<file path="src/rtl/temporizador_pkg.sv">
// temporizador_pkg
// Shared definitions for the down-counting timer.
//   state_e    : timer FSM encoding (IDLE / RUN / DONE)
//   DEF_WIDTH  : default counter and preset width
package temporizador_pkg;

  typedef enum logic [1:0] {
    IDLE = 2'b00,
    RUN  = 2'b01,
    DONE = 2'b10
  } state_e;

  localparam int DEF_WIDTH = 8;

endpackage

</file>
<file path="src/rtl/temporizador_descendente.sv">
// temporizador_descendente
// Loadable down-counting timer with one-shot and periodic (auto-reload) modes.
// A preset is captured into a reload register. On start, the preset is copied into
// count. The count then decrements on enabled ticks. Reaching zero raises a
// terminal-count pulse. It also raises a done pulse unless the timer reloads.
// Ports:
//   clk, reset         : clock, asynchronous active-high reset
//   enable             : tick qualifier, one decrement per enabled cycle
//   load, load_value   : write the reload register (IDLE/DONE only)
//   start, stop        : begin a count / abort a running count
//   auto_reload        : 1 = periodic, 0 = one-shot (sampled every cycle)
//   count              : current count (registered)
//   tc, done           : one-cycle terminal-count / one-shot completion pulses
//   busy, expired      : state levels for RUN / DONE
module temporizador_descendente
  import temporizador_pkg::*;
#(
  parameter int WIDTH = DEF_WIDTH
) (
  input  logic             clk,
  input  logic             reset,
  input  logic             enable,
  input  logic             load,
  input  logic [WIDTH-1:0] load_value,
  input  logic             start,
  input  logic             stop,
  input  logic             auto_reload,
  output logic [WIDTH-1:0] count,
  output logic             tc,
  output logic             done,
  output logic             busy,
  output logic             expired
);

  localparam logic [WIDTH-1:0] ONE  = WIDTH'(1);
  localparam logic [WIDTH-1:0] ZERO = '0;

  state_e           state_q, state_d;
  logic [WIDTH-1:0] count_q, count_d;
  logic [WIDTH-1:0] reload_q, reload_d;
  logic             tc_q, tc_d;
  logic             done_q, done_d;
  logic [WIDTH-1:0] start_val;

  always_ff @(posedge clk or posedge reset) begin
    if (reset) begin
      state_q  <= IDLE;
      count_q  <= '0;
      reload_q <= '0;
      tc_q     <= 1'b0;
      done_q   <= 1'b0;
    end else begin
      state_q  <= state_d;
      count_q  <= count_d;
      reload_q <= reload_d;
      tc_q     <= tc_d;
      done_q   <= done_d;
    end
  end

  always_comb begin
    state_d   = state_q;
    count_d   = count_q;
    reload_d  = reload_q;
    tc_d      = 1'b0;
    done_d    = 1'b0;
    // A same-cycle load overrides the stored reload value for this start.
    start_val = load ? load_value : reload_q;

    unique case (state_q)
      IDLE, DONE: begin
        if (load) reload_d = load_value;
        if (start) begin
          count_d = start_val;
          if (start_val == ZERO) begin
            // A zero preset completes at once. No tick was consumed, so no tc is raised.
            state_d = DONE;
            done_d  = 1'b1;
          end else begin
            state_d = RUN;
          end
        end
      end

      RUN: begin
        if (stop) begin
          state_d = IDLE;
        end else if (enable) begin
          if (count_q > ONE) begin
            count_d = count_q - ONE;
          end else if (count_q == ONE) begin
            count_d = ZERO;
            tc_d    = 1'b1;
            if (!auto_reload) begin
              state_d = DONE;
              done_d  = 1'b1;
            end
          end else if (auto_reload) begin
            // Periodic mode spends one extra tick at zero, so the period is R+1.
            count_d = reload_q;
          end
        end
      end

      default: state_d = IDLE;
    endcase
  end

  assign count   = count_q;
  assign tc      = tc_q;
  assign done    = done_q;
  assign busy    = (state_q == RUN);
  assign expired = (state_q == DONE);

endmodule

</file>
<file path="config.mk">
export PLATFORM = asap7
export DESIGN_NAME = temporizador_descendente
export DESIGN_NICKNAME = d
export VERILOG_FILES = /design/src/rtl/temporizador_pkg.sv /design/src/rtl/temporizador_descendente.sv
export SDC_FILE = /design/constraint.sdc
export NUM_CORES = 1
export LEC_CHECK = 0
export BUFFER_PORTS_ARGS = -buffer_cell BUFx4_ASAP7_75t_R
export CAP_MARGIN = 25
export CORE_MARGIN = 1
export CORE_UTILIZATION = 45
export CORNER = TC
export DETAILED_ROUTE_END_ITERATION = 10
export PLACE_DENSITY_LB_ADDON = 0.1
export SYNTH_ARGS = -nofsm -noshare
export SYNTH_HDL_FRONTEND = slang
export SYNTH_SLANG_ARGS = --single-unit
</file>
<file path="constraint.sdc">
# times in ps, capacitances in fF
create_clock -name clk -period 750 [get_ports clk]
set_input_delay 225 -clock clk [delete_from_list [all_inputs] [get_ports clk]]
set_output_delay 225 -clock clk [all_outputs]
set_load 1 [all_outputs]
</file>
# After elaboration in Yosys (flattened, before gate mapping)
# Index checks and enable logic that the tools add are counted.
# op_classes
mux,29
n_eq_ne,11
n_reduce_logical,6
addsub,1
order_cmp,1
# ops
op,n
$mux W8,7
$pmux W8 S2,1
$mux W2,7
$mux W1,12
$reduce_and A5 Y1,2
$ne A3 B3 Y1 const B,3
$eq A8 B1 Y1 const B,1
$gt A8 B1 Y1 const B,1
$logic_not A8 Y1,1
$sub A8 B1 Y8 const B,1
$ne A2 B2 Y1 const B,3
$ne A4 B2 Y1 const B,1
$pmux W2 S2,1
$ne A3 B2 Y1 const B,1
$eq A2 B1 Y1 const B,1
$eq A2 B2 Y1 const B,1
$logic_not A2 Y1,1
$pmux W1 S2,1
$reduce_bool A2 Y1,1
$reduce_or A2 Y1,1
# word_totals
output_inout_bits,12
word_cells,53
regBits,20

# Longest topological paths before layout
# logic_depth
ltp_word,6
depth_mapped,7
mapped_depth_nobuf,6

# Worst setup path before layout
# Ideal clock, no wire load.
# synth_timing
path_kind,input-to-reg
start,in load
end,"reg count_q[5], in the netlist count[5]"
path_slack_ps,344.4
arrival_ps,382.8
path_stages,6
path_cell_list,BUFx2 > BUFx2 > OA21x2 > AO221x2 > AO21x1 > OAI21x1
# synth_via
elab_chain_len,3
# synth_rtl
item,line_no,text
"start, declared",temporizador_descendente.sv:23,"input logic load,"
$mux W8,-,
$mux W8,temporizador_descendente.sv:73,if (start) begin
$pmux W8 S2,temporizador_descendente.sv:70,unique case (state_q)
"end signal, assigned",temporizador_descendente.sv:54,count_q <= count_d;
"end, declared",temporizador_descendente.sv:39,"logic [WIDTH-1:0] count_q, count_d;"
# No other way between the ends. The select of a mux whose other input is x is not followed.
# A chain may end at the register's enable or synchronous reset.

# Final worst setup path
# layout_timing
start,reg state_q[0]
end,out busy
# layout_via
elab_chain_len,1
# layout_rtl
item,line_no,text
"start, declared",temporizador_descendente.sv:38,"state_e state_q, state_d;"
"start signal, assigned",temporizador_descendente.sv:53,state_q <= state_d;
$eq A2 B1 Y1,temporizador_descendente.sv:112,assign busy = (state_q == RUN);
"end, declared",temporizador_descendente.sv:31,"output logic busy,"
# No other way between the ends.

==> results.sh <==
export IMPL_cts_hold_buf=0
export IMPL_r2r_slack_ps=439
export IMPL_holdCritPathClass="register to register"
export IMPL_fmax_ghz=1.856
export IMPL_grt_ovfl_total=0
export IMPL_worstMarginPinSlew_ps=173.2
export IMPL_synthXorXnorAreaFrac_pct=1.540
export IMPL_num_rows=24
export IMPL_avgViaCountPerCell=6.456
export IMPL_start_kind="register"
export IMPL_p_int_mw=0.09679
export IMPL_finalSetupTns_ps=0
export IMPL_drtIter0Drc=21
export IMPL_hold_path_depth=1
export IMPL_max_cap_violations=0
export IMPL_vias=1601
export IMPL_drc=0
export IMPL_worstHoldEndpoint="reload_q[4]"
export IMPL_area_growth_syn_to_layout_pct=21.13
export IMPL_skew_ps=4.173
export IMPL_reg2reg_depth=6
export IMPL_synthAdderAreaFrac_pct=0
export IMPL_hp_start="reload_q[4]"
export IMPL_cp_required_ps=525
export IMPL_dieWidth_um=8.804
export IMPL_die_h_um=8.804
export IMPL_grt_max_degree=21
export IMPL_grt_pass1_wl_um=695
export IMPL_wl_per_cell_um=1.653
export IMPL_synth_compound_area_share_pct=27.15
export IMPL_totalWireLength_um=410
export IMPL_cts_max_level=1
export IMPL_ctsResizeCount=0
export IMPL_yosys_area_top_type_share_pct=36.39
export IMPL_postPlaceCellArea_um2=25.02
export IMPL_wl_m4_um=41
export IMPL_first_pass_iters=3
export IMPL_clock_sinks=20
export IMPL_switchingPower_mw=0.06581
export IMPL_cp_common_cell="INVx2"
export IMPL_finalSetupViolations=0
export IMPL_crit_type="register to output port"
export IMPL_wl_m3_um=189
export IMPL_core_area_um2=43.74
export IMPL_p_per_area_nw_per_um2=6443
export IMPL_final_area_um2=25.24
export IMPL_p_clk_share_pct=8.3
export IMPL_rsz0062_at_grt="no"
export IMPL_dp_cells=245
export IMPL_grt_pass1_vias=1517
export IMPL_initial_core_util_pct=47.63
export IMPL_critPathCaptureType="output port"
export IMPL_status="complete, no violations"
export IMPL_yosys_area_top_type="DFFASRHQNx1"
export IMPL_switching_share_pct=40.47
export IMPL_finalHoldViolations=0
export IMPL_numCtsBuffers=3
export IMPL_hold_worst_slack_ps=60.09
export IMPL_crit_buf_inv=3
export IMPL_p_comb_share_pct=52.3
export IMPL_ys_warnings_count=1
export IMPL_cts_root_buf="BUFx2"
export IMPL_path_clk_slew_ps=32
export IMPL_postRouteAntennaNets=0
export IMPL_grt_use_total_pct=6.930
export IMPL_crit_family="flip-flops"
export IMPL_arrival_ps=314
export IMPL_gp_congestion=0.5125
export IMPL_max_vdd_ir_drop_uv=1076
export IMPL_synth_comb_area_leader="compound AO/OA/AOI/OAI gates"
export IMPL_power_leakage_nw=16.97
export IMPL_syn_inst=159
export IMPL_drv_slew=0
export IMPL_slew_headroom_pct=45.87
export IMPL_cts_tree="built"
export IMPL_io_pins=27
export IMPL_ys_ff_latch=20
export IMPL_critPathMaxFanout=15
export IMPL_clk_latency_ps=46
export IMPL_timing_rr_end="count[6]"
export IMPL_ys_seq_area_share_pct=36.39
export IMPL_clock_path_buffers=2
export IMPL_portBuffers=26
export IMPL_ys_types=35
export IMPL_p_seq_share_pct=39.4
export IMPL_synth_area_leaders="DFFASRHQNx1 36%, NAND2x1 7.6%, AO21x1 6.7%"
export IMPL_wl_m2_um=161
export IMPL_layout_cells_non_filler=248
export IMPL_cp_cell_sequence="INVx2 -> NAND2x2 -> INVx2 -> BUFx4"
export IMPL_final_nets=217
export IMPL_postCtsSetupBuffers=0
export IMPL_period_share_pct=71.85
export IMPL_avgSynthCellArea_um2=0.1310
export IMPL_netlist_area_um2=20.84
export IMPL_n_antenna_cell=0
export IMPL_drive_gt1_share_pct=32.50
export IMPL_synthSimpleGateAreaFrac_pct=26.73
export IMPL_dp_final_hpwl_um=328.1
export IMPL_die_area_um2=77.51
export IMPL_min_period_ps=538.8
export IMPL_critical_path_slowest_cell="DFFASRHQNx1"
export IMPL_r2r_start="state_q[0]"
export IMPL_fin_util_pct=57.70
export IMPL_slowest_delay_ps=115
==> sequential cells by signal (all words and copies together) (netlist names) <==
name	count
count	8
done	1
reload_q	8
state_q	2
tc	1
==> final cells by class <==
class,count,area [µm²]
Sequential cell,20,7.582
Inverter,21,0.9623
Clock buffer,3,0.2187
Multi-Input combinational cell,110,11.55
Timing Repair Buffer,26,2.654
Tie cell,20,0.8748
Fill cell,251,18.50
Tap cell,48,1.400
==> worst max path at each step <==
stage / startpoint / to / slack (ps) / cells past startpoint
2_1_floorplan: load / count[5] / 344 / 6
3_3_place_gp: state_q[0] / busy / 275 / 4
3_5_place_dp: state_q[0] / busy / 270 / 4
4_1_cts: state_q[0] / busy / 213 / 4
5_1_grt: state_q[0] / busy / 199 / 4
6_report: state_q[0] / busy / 211 / 4
==> cells by family after synthesis <==
family	Yosys count
and+or+nand+nor	57
DFF	20
AOI/OAI and AO/OA	51
xor gates and xnor gates	2
other	1
buffers and inverters	28
==> worst reg2reg max path, stage delays in order, from the launching register on <==
cell         delay, ps
DFFASRHQNx1        115
INVx2               45
NAND2x2             49
INVx2               27
OA21x2              26
OAI21x1              8
AO32x2              28
==> synth_stat cells <==
cell	instances
AND2x2	3
AND2x4	2
AND3x1	7
AND4x1	4
AND4x2	3
AND5x1	1
AO21x1	16
AO221x1	1
AO221x2	1
AO22x2	1
AO32x1	5
AO32x2	1
AOI21x1	5
AOI221x1	1
AOI22x1	1
BUFx2	4
BUFx4f	1
BUFx6f	2
DFFASRHQNx1	20
INVx1	18
INVx2	3
NAND2x1	18
NAND2x2	1
NAND3x1	2
NOR2x1	4
OA211x2	4
OA21x2	8
OAI21x1	5
OAI22x1	2
OR2x2	5
OR3x1	3
OR4x1	2
OR4x2	2
TIEHIx1	1
XNOR2x2	2
==> per-stage QoR <==
step | power (mW) | setup WS (ps)
global placement | 0.1493 | 275.0
detailed placement | 0.1502 | 270.5
CTS | 0.1634 | 212.8
finish | 0.1626 | 211.2
floorplan | 0.1314 | 344.4
global route | 0.1692 | 199.2
==> per-layer routing <==
metal	global-route usage, %	share of wire [%]
M4	1.930	10
M2	16.51	39
M5	2.357	3.9
M7	0	0
M3	12.99	46
M6	0	0
==> power by group through the flow <==
stage          Sequential [mW]  Combinational, mW  Clock (mW)
2_1_floorplan           0.0594             0.0720           0
3_3_place_gp            0.0646             0.0847           0
3_5_place_dp            0.0651             0.0851           0
4_1_cts                 0.0640             0.0854      0.0140
5_1_grt                 0.0653             0.0895      0.0144
6_report                0.0641             0.0850      0.0135
==> placed cells by master (no fill, tap or decap) <==
cell type / count
AND2x2: 3
AND2x4: 2
AND3x1: 7
AND4x1: 4
AND4x2: 3
AND5x1: 1
AO21x1: 16
AO221x1: 1
AO221x2: 1
AO22x2: 1
AO32x1: 5
AO32x2: 1
AOI21x1: 5
AOI221x1: 1
AOI22x1: 1
BUFx2: 3
BUFx4: 26
DFFASRHQNx1: 20
INVx1: 18
INVx2: 3
NAND2x1: 18
NAND2x2: 1
NAND3x1: 2
NOR2x1: 4
OA211x2: 4
OA21x2: 8
OAI21x1: 5
OAI22x1: 2
OR2x2: 5
OR3x1: 3
OR4x1: 2
OR4x2: 2
TIEHIx1: 20
XNOR2x2: 2
Power figures use the tool's default switching activity.
